### config.mk
export PLATFORM = ihp-sg13g2
export DESIGN_NAME = ps2_kbd_decoder
export DESIGN_NICKNAME = d
export VERILOG_FILES = /design/src/rtl/ps2_kbd_decoder.sv
export SDC_FILE = /design/constraint.sdc
export NUM_CORES = 1
export LEC_CHECK = 0
export ABC_AREA = 0
export BUFFER_PORTS_ARGS = -buffer_cell sg13g2_buf_2
export CORE_ASPECT_RATIO = 2
export CORE_MARGIN = 18
export CORE_UTILIZATION = 65
export DETAILED_ROUTE_END_ITERATION = 10
export PLACE_DENSITY = 0.87
export SLEW_MARGIN = 20
export SYNTH_ARGS = -nofsm -noshare
export SYNTH_HDL_FRONTEND = slang
export SYNTH_SLANG_ARGS = --single-unit
export TNS_END_PERCENT = 50
### constraint.sdc
create_clock -name clk -period 5.5 [get_ports clk]
set_clock_uncertainty 0.1 [all_clocks]
set_input_delay 1.1 -clock clk [delete_from_list [all_inputs] [get_ports clk]]
set_output_delay 1.1 -clock clk [all_outputs]
set_load 0.005 [all_outputs]
### src/rtl/ps2_kbd_decoder.sv
// PS/2 scan-code set 2 decoder: turns received bytes into make/break key events
// and queues them in a show-ahead FIFO behind a valid/ready port.
module ps2_kbd_decoder #(
    parameter  int DEPTH       = 8,
    parameter  int TIMEOUT_CYC = 2500000,
    localparam int ADDR_W      = $clog2(DEPTH)
) (
    input  logic              clk,
    input  logic              reset_n,
    input  logic              rx_done_tick,
    input  logic [7:0]        rx_data,
    output logic              rx_en,
    output logic              ev_valid,
    input  logic              ev_ready,
    output logic [7:0]        ev_code,
    output logic              ev_ext,
    output logic              ev_brk,
    output logic [ADDR_W:0]   ev_count,
    output logic              ovf,
    input  logic              ovf_clr,
    output logic              bat_ok_tick
);

    localparam int TMO_W = (TIMEOUT_CYC > 1) ? $clog2(TIMEOUT_CYC) : 1;
    localparam logic [TMO_W-1:0]  TMO_LAST  = TMO_W'(TIMEOUT_CYC - 1);
    localparam logic [ADDR_W:0]   COUNT_MAX = (ADDR_W + 1)'(DEPTH);

    typedef enum logic [2:0] {
        S_BASE,
        S_EXT,
        S_BRK,
        S_EXTBRK,
        S_PAUSE
    } state_e;

    typedef struct packed {
        logic       brk;
        logic       ext;
        logic [7:0] code;
    } event_t;

    state_e             state_q, state_d;
    logic [2:0]         skip_q, skip_d;
    logic [TMO_W-1:0]   tmo_q, tmo_d;
    logic               bat_q, bat_d;

    logic               push;
    event_t             push_ev;

    event_t             mem_q [DEPTH];
    logic [ADDR_W-1:0]  wr_ptr_q, wr_ptr_d;
    logic [ADDR_W-1:0]  rd_ptr_q, rd_ptr_d;
    logic [ADDR_W:0]    count_q, count_d;
    event_t             head_q, head_d;
    logic               ovf_q, ovf_d;
    logic               full, pop, wr_en, drop, last_leaves;

    // ---------------- FSM: state register ----------------
    // NOTE: sequential state uses non-blocking (<=) so every flop samples the
    // pre-edge values; blocking here would create order-dependent races.
    always_ff @(posedge clk or negedge reset_n) begin
        if (!reset_n) begin
            state_q <= S_BASE;
            skip_q  <= '0;
            tmo_q   <= '0;
            bat_q   <= 1'b0;
        end else begin
            state_q <= state_d;
            skip_q  <= skip_d;
            tmo_q   <= tmo_d;
            bat_q   <= bat_d;
        end
    end

    // ---------------- FSM: next state ----------------
    // NOTE: every always_comb output gets a default first, so no path leaves a
    // variable unassigned and no latch is inferred.
    always_comb begin
        state_d = state_q;
        skip_d  = skip_q;
        tmo_d   = '0;
        if (rx_done_tick) begin
            unique case (state_q)
                S_BASE: begin
                    if (rx_data == 8'hE0) begin
                        state_d = S_EXT;
                    end else if (rx_data == 8'hF0) begin
                        state_d = S_BRK;
                    end else if (rx_data == 8'hE1) begin
                        state_d = S_PAUSE;
                        skip_d  = 3'd7;
                    end
                end
                S_EXT: begin
                    if (rx_data == 8'hF0) begin
                        state_d = S_EXTBRK;
                    end else if (rx_data != 8'hE0) begin
                        state_d = S_BASE;
                    end
                end
                S_PAUSE: begin
                    skip_d = skip_q - 3'd1;
                    if (skip_q == 3'd1) begin
                        state_d = S_BASE;
                    end
                end
                default: state_d = S_BASE;
            endcase
        end else if (state_q != S_BASE) begin
            // An abandoned prefix must not swallow the next unrelated key.
            if (tmo_q == TMO_LAST) begin
                state_d = S_BASE;
            end else begin
                tmo_d = tmo_q + TMO_W'(1);
            end
        end
    end

    // ---------------- FSM: outputs ----------------
    always_comb begin
        push    = 1'b0;
        push_ev = '0;
        bat_d   = 1'b0;
        if (rx_done_tick) begin
            unique case (state_q)
                S_BASE: begin
                    unique case (rx_data)
                        8'hE0, 8'hF0, 8'hE1,
                        8'hFA, 8'hFE, 8'hEE, 8'h00, 8'hFF: ;
                        8'hAA:   bat_d = 1'b1;
                        default: begin
                            push    = 1'b1;
                            push_ev = '{brk: 1'b0, ext: 1'b0, code: rx_data};
                        end
                    endcase
                end
                S_EXT, S_BRK, S_EXTBRK: begin
                    if (rx_data != 8'hF0 && rx_data != 8'hE0) begin
                        push    = 1'b1;
                        push_ev = '{brk: (state_q != S_EXT),
                                    ext: (state_q != S_BRK),
                                    code: rx_data};
                    end
                end
                S_PAUSE: begin
                    if (skip_q == 3'd1) begin
                        push    = 1'b1;
                        push_ev = '{brk: 1'b0, ext: 1'b1, code: 8'hE1};
                    end
                end
                default: ;
            endcase
        end
    end

    // ---------------- event FIFO ----------------
    always_comb begin
        full     = (count_q == COUNT_MAX);
        ev_valid = (count_q != '0);
        pop      = ev_valid & ev_ready;
        wr_en    = push & (~full | pop);
        drop     = push & full & ~pop;

        wr_ptr_d = wr_ptr_q + ADDR_W'(wr_en);
        rd_ptr_d = rd_ptr_q + ADDR_W'(pop);

        count_d = count_q;
        if (wr_en && !pop) begin
            count_d = count_q + (ADDR_W + 1)'(1);
        end else if (pop && !wr_en) begin
            count_d = count_q - (ADDR_W + 1)'(1);
        end

        // When nothing older remains, the new head is the entry being written
        // this cycle, which is not in the array yet.
        last_leaves = (count_q == '0) | ((count_q == (ADDR_W + 1)'(1)) & pop);
        head_d = head_q;
        if (count_d != '0) begin
            head_d = last_leaves ? push_ev : mem_q[rd_ptr_d];
        end

        ovf_d = (ovf_q & ~ovf_clr) | drop;
    end

    always_ff @(posedge clk or negedge reset_n) begin
        if (!reset_n) begin
            wr_ptr_q <= '0;
            rd_ptr_q <= '0;
            count_q  <= '0;
            head_q   <= '0;
            ovf_q    <= 1'b0;
        end else begin
            wr_ptr_q <= wr_ptr_d;
            rd_ptr_q <= rd_ptr_d;
            count_q  <= count_d;
            head_q   <= head_d;
            ovf_q    <= ovf_d;
        end
    end

    // NOTE: the storage array is deliberately not reset; entries are only read
    // after being written, and the visible head comes from the reset head_q.
    always_ff @(posedge clk) begin
        if (wr_en) begin
            mem_q[wr_ptr_q] <= push_ev;
        end
    end

    assign rx_en       = ~full;
    assign ev_count    = count_q;
    assign ev_code     = head_q.code;
    assign ev_ext      = head_q.ext;
    assign ev_brk      = head_q.brk;
    assign ovf         = ovf_q;
    assign bat_ok_tick = bat_q;

endmodule
# After elaboration in Yosys (flattened, before gate mapping)

Memories as Yosys holds them, arrays and structs flattened.
Cells that the tools add are included.

Register bits after elaboration: 50
Bits in latches: 0
Memory bits (writable): 80
ROM bits: 0
Bits of input ports: 13
Output and inout port bits: 18
Word-level logic and storage cells: 109
Memories kept: 1

Memory list:

| memory | depth | width | rd ports | clocked after Yosys merged registers in | wr ports | RTL line | RTL |
|---|---|---|---|---|---|---|---|
| mem_q  | 8     | 10    | 1        | 0                                       | 1        | 50       | `event_t mem_q [DEPTH];` |

Add/subtract/negate cells: 6
Multipliers: 0
Div/mod/pow operators: 0
Magnitude comparators: 0
Eq/ne operators: 26
Shifts and indexed selects: 0
Multiplexer cells: 35
Bitwise logic cells: 12
Reductions and logical operators: 18

Operators with widths:

| cell                                                | number |
|---|---|
| 2-to-1 mux 22 bit                                   | 3 |
| equality test 8 bit, second input constant          | 8 |
| 2-to-1 mux 3 bit                                    | 12 |
| 2-to-1 mux 10 bit                                   | 3 |
| one-hot mux 10 bit (3 select lines)                 | 1 |
| adder 22 x 1 -> 22 bit, second input constant       | 1 |
| equality test 22 bit, second input constant         | 1 |
| inequality test 8 bit, second input constant        | 2 |
| AND reduction 5 bit                                 | 2 |
| 2-to-1 mux 1 bit                                    | 9 |
| 2-to-1 mux 9 bit                                    | 1 |
| one-hot mux 3 bit (3 select lines)                  | 1 |
| OR reduction 9 bit                                  | 1 |
| zero test 8 bit                                     | 1 |
| 2-to-1 mux 4 bit                                    | 2 |
| 2-to-1 mux 8 bit                                    | 1 |
| nonzero test 4 bit                                  | 2 |
| adder 3 x 1 -> 3 bit                                | 2 |
| AND 1 bit                                           | 6 |
| equality test 3 x 1 -> 1 bit, second input constant | 2 |
| equality test 3 x 2 -> 1 bit, second input constant | 2 |
| inequality test 2 bit, second input constant        | 3 |
| one-hot mux 3 bit (2 select lines)                  | 1 |
| nonzero test 2 bit                                  | 3 |
| 20 further kinds                                    | 27 |

# Longest topological paths before layout

Gate-level depths: netlist of run 1.

Depth after elaboration: 11
Gate-level depth with buffers: 13
Gate-level depth less buffers: 9

# Least setup slack after synthesis of run 1

Ideal clock, no wire load.

Path kind: input -> register
From: input port rx_data[0]
To: memory mem_q[5][1] in the netlist's numbering
Library setup time: 0.123 ns
Arrival: 2.356 ns
Data required time: 5.277 ns
Setup slack: 2.921 ns
Cell stages on the path: 12
Path buffers: 5
Cell sequence: buf_4 and2_1 or4_1 and3_1 buf_2 a21o_2 buf_8 and3_2 buf_8 and3_1 buf_4 mux2_1

Cells in the longest elaborated chain, start to end: 8
Elaborated cells between the ends (all ways): 24
Classes of those cells: eq/ne: 10; mux: 10; bitwise: 1; reduce/logical: 3

Ends and longest elaborated chain:

| what                                                              | RTL line | RTL |
|---|---|---|
| start: declaration                                                | 11       | `input logic [7:0] rx_data,` |
| equality test 8 bit, or another cell as far along                 | 127      | `unique case (rx_data)` |
| OR reduction 9 bit (no line) or logical AND 1 bit (tied branches) | -        |  |
| 2-to-1 mux 1 bit (on tied branches)                               | 127, 138 |  |
| one-hot mux 1 bit (3 select lines)                                | 125      | `unique case (state_q)` |
| 2-to-1 mux 1 bit                                                  | 124      | `if (rx_done_tick) begin` |
| AND 1 bit                                                         | 161      | `wr_en = push & (~full \| pop);` |
| 2-to-1 mux 1 bit                                                  | 204      | `if (wr_en) begin` |
| 2-to-1 mux 1 bit (implied by the code)                            | 205      | `mem_q[wr_ptr_q] <= push_ev;` |
| end: declaration                                                  | 50       |  |

Parallel ways exist; a longest one is shown, timed or not.

# Worst setup path in the final report of run 1

From: input port rx_data[5]
To: register head_q (netlist bit ev_code[3])

Cells in the longest elaborated chain, start to end: 11
Elaborated cells between the ends (all ways): 29
Classes of those cells: eq/ne: 10; mux: 11; bitwise: 1; reduce/logical: 7

Ends and longest elaborated chain:

| what                                                              | RTL line | RTL |
|---|---|---|
| equality test 8 bit, or another cell as far along                 | 127      |  |
| OR reduction 9 bit (no line) or logical AND 1 bit (tied branches) | -        |  |
| 2-to-1 mux 1 bit (on tied branches)                               | 127, 138 |  |
| one-hot mux 1 bit (3 select lines)                                | 125      |  |
| 2-to-1 mux 1 bit                                                  | 124      |  |
| AND 1 bit                                                         | 161      |  |
| zero test 1 bit                                                   | 170      | `end else if (pop && !wr_en) begin` |
| logical AND 1 bit                                                 | 170      |  |
| 2-to-1 mux 4 bit                                                  | 170      |  |
| 2-to-1 mux 4 bit                                                  | 168      | `if (wr_en && !pop) begin` |
| nonzero test 4 bit                                                | 178      | `if (count_d != '0) begin` |
| end signal: assignment                                            | 190      | `head_q <= '0;` |
| end signal: assignment                                            | 196      | `head_q <= head_d;` |
| end: declaration                                                  | 54       | `event_t head_q, head_d;` |

Parallel ways exist; a longest one is shown, timed or not.
A chain may end at the register's enable or synchronous reset.

==> results of run 1 <==
[cells in the final DEF (no fill, tap or decap), types with 2 or more instances in the layout]
cell	netlist	final
nand2_1	46	46
nor3_1	10	10
a21oi_1	48	48
inv_1	18	20
nor4_2	2	2
xor2_1	11	11
or4_1	2	2
nand3b_1	5	5
buf_8	5	33
tiehi	1	80
nor2b_1	19	19
or2_1	4	4
nor2_1	47	47
and3_1	8	8
buf_16	0	16
a22oi_1	7	7
nor4_1	12	12
or3_1	2	2
inv_2	2	2
xnor2_1	15	15
mux2_1	109	109
nand2b_1	16	16
dfrbpq_1	130	130
nand4_1	10	10
buf_2	10	30
and2_1	20	20
nand3_1	29	29
o21ai_1	44	44
nor2_2	2	2
buf_1	29	54
a221oi_1	10	10
a21o_1	11	11
and4_1	5	5
[cell usage after synthesis]
cell type / number
dfrbpq_1: 130
mux2_1: 109
a21oi_1: 48
nor2_1: 47
nand2_1: 46
o21ai_1: 44
buf_1: 29
nand3_1: 29
and2_1: 20
nor2b_1: 19
inv_1: 18
nand2b_1: 16
xnor2_1: 15
buf_4: 14
nor4_1: 12
a21o_1: 11
xor2_1: 11
a221oi_1: 10
buf_2: 10
nand4_1: 10
nor3_1: 10
and3_1: 8
a22oi_1: 7
and4_1: 5
buf_8: 5
nand3b_1: 5
or2_1: 4
inv_2: 2
nor2_2: 2
nor4_2: 2
or3_1: 2
or4_1: 2
a21o_2: 1
a21oi_2: 1
and3_2: 1
inv_4: 1
tiehi: 1
[layer usage]
layer,GRT usage (%),up-vias,wire [um]
Metal3,14.5,432,9610
Metal4,1.48,12,2880
Metal1,-,2817,-
Metal2,32.9,2853,14100
Metal5,0,-,37
[cell type report]
cell class,instances,area (um^2),share of cell area [%]
clock buffer,49,1500,10.0
clock inverter,2,10.9,0.0726
tie,80,581,3.87
sequential,130,6370,42.4
multi-input combinational,497,5750,38.3
inverter,21,123,0.822
timing repair buffer,84,664,4.43
[sequential cells by signal, summed over array words and instances (netlist names)]
register / flops
ev_ext: 1
ev_count: 4
bat_ok_tick: 1
skip_q: 3
mem_q: 80
ovf: 1
ev_code: 8
wr_ptr_q: 3
rd_ptr_q: 3
tmo_q: 22
ev_brk: 1
state_q: 3
[per-stage QoR]
| stage | util [%] | area, um^2 | total power [mW] |
|---|---|---|---|
| 3_5_place_dp | 69.4 | 13500 | 2.93 |
| 2_1_floorplan | - | 13400 | 2.66 |
| 5_1_grt | 77.2 | 15000 | 4.35 |
| 3_3_place_gp | 69.4 | 13500 | 2.87 |
| 6_report | 77.2 | 15000 | 4.20 |
| 4_1_cts | 77.2 | 15000 | 4.17 |
[cell families after synthesis]
family,Yosys count,synth area share (%)
and+or+nand+nor,240,16.9
other,1,0.0564
xor gates and xnor gates,26,2.93
AOI/OAI and AO/OA,122,9.51
DFF,130,49.5
buffers and inverters,79,5.79
muxes,109,15.4
[worst reg2reg max path, stage by stage, from the launching register on]
cell and delay [ns]:
dfrbpq_1 0.25, nor4_2 0.32, nor3_1 0.25, nor2_1 0.55
inv_2 0.24, nand4_1 0.13, nand3_1 0.20, a221oi_1 0.19
mux2_1 0.13
[worst paths after layout]
| path | to | slack (ns) | cells after the start |
|---|---|---|---|
| worst min-delay path | ovf$_DFF_PN0_ | 0.20 | 2 |
| min in group asynchronous | wr_ptr_q[2]$_DFF_PN0_ | 0.90 | 1 |
| worst min register to register | ovf$_DFF_PN0_ | 0.20 | 2 |
| worst max register to register | ev_brk$_DFFE_PN0P_ | 3.03 | 8 |
| max in group asynchronous | tmo_q[15]$_DFF_PN0_ | 3.30 | 5 |
| worst max-delay path | ev_code[3]$_DFFE_PN0P_ | 2.58 | 10 |
[power by group]
group / total [mW] / switching [mW] / internal, mW
sequential: 1.84 / 0.142 / 1.69
clock: 1.22 / 0.355 / 0.862
combinational: 1.15 / 0.636 / 0.510
total: 4.20 / 1.13 / 3.07
==> metrics, run 1 <==
max cap viols=0; clk buf depth=3; Placed Cells=812; initial DRC count=519; Syn Area/Cell=18.2 um^2; static leakage=398 nW; number of buffers added on ports=30; detailed-route wire length=26.6 mm; DIE HEIGHT=235 um; slowest cell on the critical path=a221oi_1; Critical Path Source=rx_data[5]; fin. max-slew vios=0; failing checks=max-fanout violations; status=finished with violations; DRC=0; io pins=31; cell with the most instances on the worst path=o21ai_1; Filler cells=711; hold crit path type=reg2reg; Worst EP required=5.63 ns; Antenna Cells=0; CP cell instances=buf_2 -> nand2_1 -> nor4_1 -> o21ai_1 -> a21o_2 -> a221oi_1 -> buf_1 -> buf_1 -> o21ai_1 -> o21ai_1; fin crit period=2.92 ns; IR drop worst, VDD=3170 uV; crit path kind=in2reg; Arr. time, crit path=3.05 ns; Crit path max-delay family=compound AO/OA/AOI/OAI gates; TritonCTS Buffers=49; fin cells=863; Die X=136 um; Clock Latency Late Sink=0.37 ns; Yosys reg bits=130; FMAX=342 MHz; initial antenna violation count=0; ranking of synthesized cells by area=dfrbpq_1 49%, mux2_1 15%, a21oi_1 3.4%, o21ai_1 3.1%, nor2_1 2.6%; unrepaired setup endpoints after global routing=false; Buf/Inv on CP=3; gpl congestion=0.562; Final Cycle Share=53.1%; Hold Crit Start=ovf$_DFF_PN0_; final net count=876; Post-CTS Setup Repair Bufs=0; Tap Count=0; core area=19400 um^2; CP Max Fanout=8; Root Buffer=buf_8; synthesis-to-finish area growth=16.5%; Place WS=2.31 ns; Clock transition at path regs=0.02 ns; Yosys cell types=37; H-tree levels=5; Worst Setup Start Kind=input pin; Clock Sinks=130; hpwl dp=19.3 mm; die area=31900 um^2; largest net degree at the start of global routing=17; Detailed Routing Iterations Pass 1=4; accumulated negative setup slack=0 ns; Seq/Total Area, Yosys=49.5%; initial core utilization=66.2%; Final Hold Vio Count=0; final setup vio count=0; post-route setup slack=2.58 ns; share of layout cells above drive strength 1=10.3%; pwr/cell area=280 nW/um^2; Tot GR Track Use=11.7%; # rows=52; first-pass GRT wire length=41.0 mm; Yosys top cell area share=49.5%; worst hold slack=0.201 ns; Critical R2R Launch=ev_count[0]$_DFF_PN0_; Syn Std Cell Area=12900 um^2; wire length per cell=30.8 um; GRT Residual Overflow=0; YS warnings=1; Via density=7.08; Via Count=6114; Slew @ Worst Pin=0.641 ns; number of global-route vias before repair=5814; cell accounting for the most synthesized area=dfrbpq_1; crit-path max cell delay=0.37 ns; CTS tree=built; Post-CTS Hold Buffers=0; Crit. End Element=flop; antenna violation net count after detailed routing=0; Max-slew headroom=74.4%; cell count after synthesis=707; # resized after CTS=0; max-fanout violation count=1
No activity file was read; power rests on OpenSTA's default activity.
==> run 2: changes to the inputs <==
CORE_UTILIZATION = 55   (was 65)
PLACE_DENSITY = 0.78   (was 0.87)
clock period = 2.4 ns   (was 5.5 ns; I/O delays follow)
==> metrics, run 2 (same netlist as run 1, synthesis figures left out) <==
Buf/Inv on CP=5 (+2); final setup vio count=0 (unchanged); Detailed Routing Iterations Pass 1=5 (+1); reg2reg path depth=12 (+4); Final Cycle Share=82.2%; final net count=885 (+1.0%); IR drop worst, VDD=5040 uV (+59%); DIE HEIGHT=252 um (+7.4%); max-fanout violation count=1 (unchanged); Final Hold Vio Count=0 (unchanged); # rows=57 (+9.6%); Critical R2R Launch=ev_count[0]$_DFF_PN0_; DRC=0 (unchanged); TritonCTS Buffers=49 (unchanged); Via density=6.55 (-7.5%); Worst EP required=2.55 ns (-3.08 ns); hold crit path type=reg2reg; fin cells=872 (+1.0%); max reg flops=80 (unchanged); gpl congestion=0.501 (-11%); CP Max Fanout=8 (unchanged); Antenna Cells=0 (unchanged); Tot GR Track Use=8.68% (-3.0 points); commonest non-fill, non-tap cell in the layout=dfrbpq_1; Placed Cells=821 (+1.1%); clk buf depth=3 (unchanged); unrepaired setup endpoints after global routing=false; accumulated negative setup slack=0 ns (unchanged); Root Buffer=buf_8; wire length per cell=26.5 um (-14%); # resized after CTS=0 (unchanged); Via Count=5713 (-6.6%); io pins=31 (unchanged); failing checks=max-fanout violations; antenna violation net count after detailed routing=0 (unchanged); Arr. time, crit path=2.12 ns (-0.93 ns); Critical path destination=ev_code[3]$_DFFE_PN0P_; Clock Latency Late Sink=0.37 ns (about the same); Worst Setup Start Kind=flop; number of buffers added on ports=30 (unchanged); initial core utilization=55.6% (-11 points); initial antenna violation count=0 (unchanged); H-tree levels=5 (unchanged); fin. max-slew vios=0 (unchanged); Crit path max-delay family=buffers and inverters; Reg2Reg Setup Slack=0.43 ns (-2.60 ns); Max-slew headroom=82.9% (+8.5 points); GRT Residual Overflow=0 (unchanged); CP Depth=12 (+2); synthesis-to-finish area growth=17.4%; Slew @ Worst Pin=0.429 ns (-0.212 ns); Clock transition at path regs=0.02 ns (about the same); Post-CTS Hold Buffers=0 (unchanged); pwr/cell area=626 nW/um^2 (+120%); first-pass GRT wire length=36.3 mm (-11%); FMAX=507 MHz; cell with the most instances on the worst path=buf_1; status=finished with violations; static leakage=611 nW (+54%); max cap viols=0 (unchanged); Critical Path Source=ev_count[0]$_DFF_PN0_; Post-CTS Setup Repair Bufs=0 (unchanged); register with the most flip-flops=mem_q; Tap Count=0 (unchanged); Die X=144 um (+6.4%); number of global-route vias before repair=5501 (-5.4%); die area=36400 um^2 (+14%); Clock Sinks=130 (unchanged); detailed-route wire length=23.1 mm (-13%); core area=23200 um^2 (+19%); CP cell instances=nor4_2 -> inv_4 -> buf_1 -> a21o_1 -> and2_1 -> inv_2 -> buf_1 -> buf_1 -> nand2_1 -> a21oi_1 -> a21o_1 -> o21ai_1; crit-path max cell delay=0.27 ns (-0.10 ns); Crit. End Element=flop; crit path kind=reg2reg; CTS tree=built; slowest cell on the critical path=nor4_2; R2R Path End=ev_code[3]$_DFFE_PN0P_; hpwl dp=16.8 mm (-13%); share of layout cells above drive strength 1=11.0% (+0.70 points); fin crit period=1.97 ns; largest net degree at the start of global routing=17 (unchanged); initial DRC count=385 (-26%); most frequent cells in the layout=130 x dfrbpq_1, 109 x mux2_1, 80 x tiehi
-- run 2: area by class of cell --
| type | instances | area [um^2] |
|---|---|---|
| Clock inverter | 2 | 10.9 |
| Timing Repair Buffer | 93 | 777 |
| Clock buffer | 49 | 1500 |
| Tie cell | 80 | 581 |
| Fill cell | 1079 | 8050 |
| Multi-Input combinational cell | 497 | 5750 |
| Inverter | 21 | 123 |
| Sequential cell | 130 | 6370 |
-- run 2: worst min-delay path: stages, from the launching register on --
cell      delay (ns)
dfrbpq_1        0.17
nand2b_1        0.04
o21ai_1         0.04
-- run 2: how the worst min path moves through the flow --
stage | start | to | cells past startpoint
2_1_floorplan | ovf$_DFF_PN0_ | ovf$_DFF_PN0_ | 2
3_3_place_gp | ovf$_DFF_PN0_ | ovf$_DFF_PN0_ | 2
3_5_place_dp | ev_code[5]$_DFFE_PN0P_ | ev_code[5]$_DFFE_PN0P_ | 2
4_1_cts | reset_n | tmo_q[2]$_DFF_PN0_ | 1
5_1_grt | reset_n | tmo_q[2]$_DFF_PN0_ | 1
6_report | ev_code[5]$_DFFE_PN0P_ | ev_code[5]$_DFFE_PN0P_ | 2
-- run 2: per-stage QoR --
| step | cell area, um^2 | setup slack (ns) | utilization [%] | hold WS [ns] | power, mW |
|---|---|---|---|---|---|
| detailed placement | 13600 | 0.192 | 58.7 | 0.187 | 6.65 |
| floorplan | 13400 | 0.441 | - | 0.174 | 6.09 |
| global route | 15100 | 0.281 | 65.3 | 0.186 | 9.88 |
| finish | 15100 | 0.426 | 65.3 | 0.191 | 9.46 |
| CTS | 15100 | 0.443 | 65.3 | 0.195 | 9.46 |
| global placement | 13600 | 0.245 | 58.7 | 0.178 | 6.57 |
-- run 2: where the power goes --
group / switching, mW / internal [mW]
clock: 0.789 / 1.97
combinational: 1.32 / 1.19
sequential: 0.312 / 3.88
total: 2.42 / 7.04
-- run 2: per-layer routing --
metal   GRT usage, %  up-vias  wire length [um]
Metal1             -     2820                 -
Metal2          22.9     2648             11800
Metal3          13.0      243              9860
Metal4        0.0877        2              1400
Metal5             0        -                 1
==> run 3: changes to the inputs <==
CORE_UTILIZATION = 61   (was 55)
PLACE_DENSITY = 0.82   (was 0.78)
clock period = 1.9 ns   (was 2.4 ns; I/O delays follow)
==> metrics, run 3 (same netlist as run 1, synthesis figures left out) <==
H-tree levels=5 (unchanged); max-fanout violation count=1 (unchanged); hpwl dp=20.0 mm (+19%); wire length per cell=29.6 um (+12%); fin cells=903 (+3.6%); Die X=139 um (-3.8%); Clock Sinks=130 (unchanged); fin. max-slew vios=0 (unchanged); Max-slew headroom=84.9% (+2.1 points); post-route setup slack=0.145 ns (-0.281 ns); commonest non-fill, non-tap cell in the layout=dfrbpq_1; Placed Cells=851 (+3.7%); Place WS=-0.0189 ns (-0.210 ns); detailed-route wire length=26.7 mm (+16%); TritonCTS Buffers=49 (unchanged); fin crit period=1.76 ns (-0.219 ns); Clock Latency Late Sink=0.38 ns (about the same); DIE HEIGHT=241 um (-4.3%); Filler cells=842 (-22%); Antenna Cells=0 (unchanged); accumulated negative setup slack=0 ns (unchanged); slowest cell on the critical path=nor3_1; Final Cycle Share=92.4% (+10 points); synthesis-to-finish area growth=20.3%; Via Count=6063 (+6.1%); die area=33500 um^2 (-7.9%); initial antenna violation count=0 (unchanged); CP cell instances=buf_1 -> nor3_1 -> nor2b_2 -> buf_2 -> buf_1 -> a221oi_1 -> a22oi_1 -> nor2_1 -> mux2_1; most frequent cells in the layout=130 x dfrbpq_1, 109 x mux2_1, 80 x tiehi; FMAX=570 MHz (+12%); initial DRC count=422 (+9.6%); register with the most flip-flops=mem_q; Slew @ Worst Pin=0.377 ns (-0.0517 ns); GRT Residual Overflow=0 (unchanged); GRT Max-Usage Layer=Metal2; max reg flops=80 (unchanged); core area=20900 um^2 (-9.9%); Tap Count=0 (unchanged); Detailed Routing Iterations Pass 1=5 (unchanged); Tot GR Track Use=11.3% (+2.6 points); Crit. End Element=flop; Worst Setup Start Kind=flop; unrepaired setup endpoints after global routing=false; DRC=0 (unchanged); max cap viols=0 (unchanged); GR Layer Usage Metal2=31.6% (+8.6 points); final setup vio count=0 (unchanged); gpl congestion=0.526 (+4.9%); Root Buffer=buf_8; first-pass GRT wire length=41.5 mm (+14%); Clock transition at path regs=0.02 ns (about the same); hold crit path type=in2reg; final net count=916 (+3.5%); failing checks=max-fanout violations; number of global-route vias before repair=5917 (+7.6%); Buf/Inv on CP=3 (-2); crit path kind=reg2reg; static leakage=458 nW (-25%); status=finished with violations; Via density=6.71 (+2.5%); IR drop worst, VDD=11200 uV (+120%); Metal4 usage in global routing=3.10% (+3.0 points); # rows=54 (-5.3%); clk buf depth=3 (unchanged); largest net degree at the start of global routing=17 (unchanged); share of layout cells above drive strength 1=12.7% (+1.7 points); Final Hold Vio Count=0 (unchanged); Crit path max-delay family=simple AND/OR/NAND/NOR gates; Metal3 Use GR=13.3% (+0.37 points); Worst EP required=2.05 ns (-0.50 ns); fin util=74.2% (+9.0 points); antenna violation net count after detailed routing=0 (unchanged); CP Max Fanout=8 (unchanged); io pins=31 (unchanged); CTS tree=built; cell with the most instances on the worst path=buf_1; initial core utilization=61.7% (+6.1 points); pwr/cell area=794 nW/um^2 (+27%); Arr. time, crit path=1.90 ns (-0.22 ns); crit-path max cell delay=0.23 ns (-0.04 ns); number of buffers added on ports=30 (unchanged); Post-CTS Hold Buffers=0 (unchanged)
==> run 3: path summary, 6_finish.rpt <==
kind / start / slack (ns) / depth (start not counted) / end
max in group asynchronous: reset_n / 0.99 / 3 / tmo_q[4]$_DFF_PN0_
worst max-delay path: ev_count[1]$_DFF_PN0_ / 0.14 / 9 / ev_code[6]$_DFFE_PN0P_
min in group asynchronous: reset_n / 0.18 / 1 / state_q[0]$_DFFE_PN0P_
worst max register to register: ev_count[1]$_DFF_PN0_ / 0.14 / 9 / ev_code[6]$_DFFE_PN0P_
worst min-delay path: ovf_clr / 0.12 / 3 / ovf$_DFF_PN0_
worst min register to register: ev_code[7]$_DFFE_PN0P_ / 0.19 / 2 / ev_code[7]$_DFFE_PN0P_
==> run 3: through the flow <==
stage	area (um^2)	hold WS, ns	total power, mW
CTS	15500	0.108	12.3
global placement	14000	0.183	8.51
detailed placement	14000	0.184	8.69
finish	15500	0.122	12.3
global route	15500	0.122	12.8
floorplan	13400	0.174	7.69
==> run 3: metal layers <==
layer	wire, um	part of all wire [%]	up-vias
Metal1	-	-	2892
Metal3	9220	35	388
Metal2	14200	53	2768
Metal5	70	0.26	-
Metal4	3250	12	15
==> run 3: timing repair <==
action / CTS / global route
gates resized for setup: 0 / 3
setup buffers: 0 / 1
endpoints found under the setup margin: 0 / 14
==> run 3: report_power, final <==
group | internal, mW | switching (mW)
sequential | 4.90 | 0.420
clock | 2.49 | 1.01
combinational | 1.66 | 1.82
total | 9.05 | 3.25
==> run 3: worst reg2reg max path: cells and delay by family, from the launching register on <==
family / cells / stage delay (ns)
mux: 1 / 0.11
simple gates: 3 / 0.53
compound gates: 2 / 0.22
flops: 1 / 0.20
buf+inv: 3 / 0.48
==> run 3: final cells by class <==
cell class	count	area, um^2	share of cell area, %
Clock buffer	49	1500	9.71
Clock inverter	2	10.9	0.0703
Inverter	21	123	0.797
Multi-Input combinational cell	497	5770	37.2
Sequential cell	130	6370	41.1
Tie cell	80	581	3.75
Timing Repair Buffer	124	1130	7.32
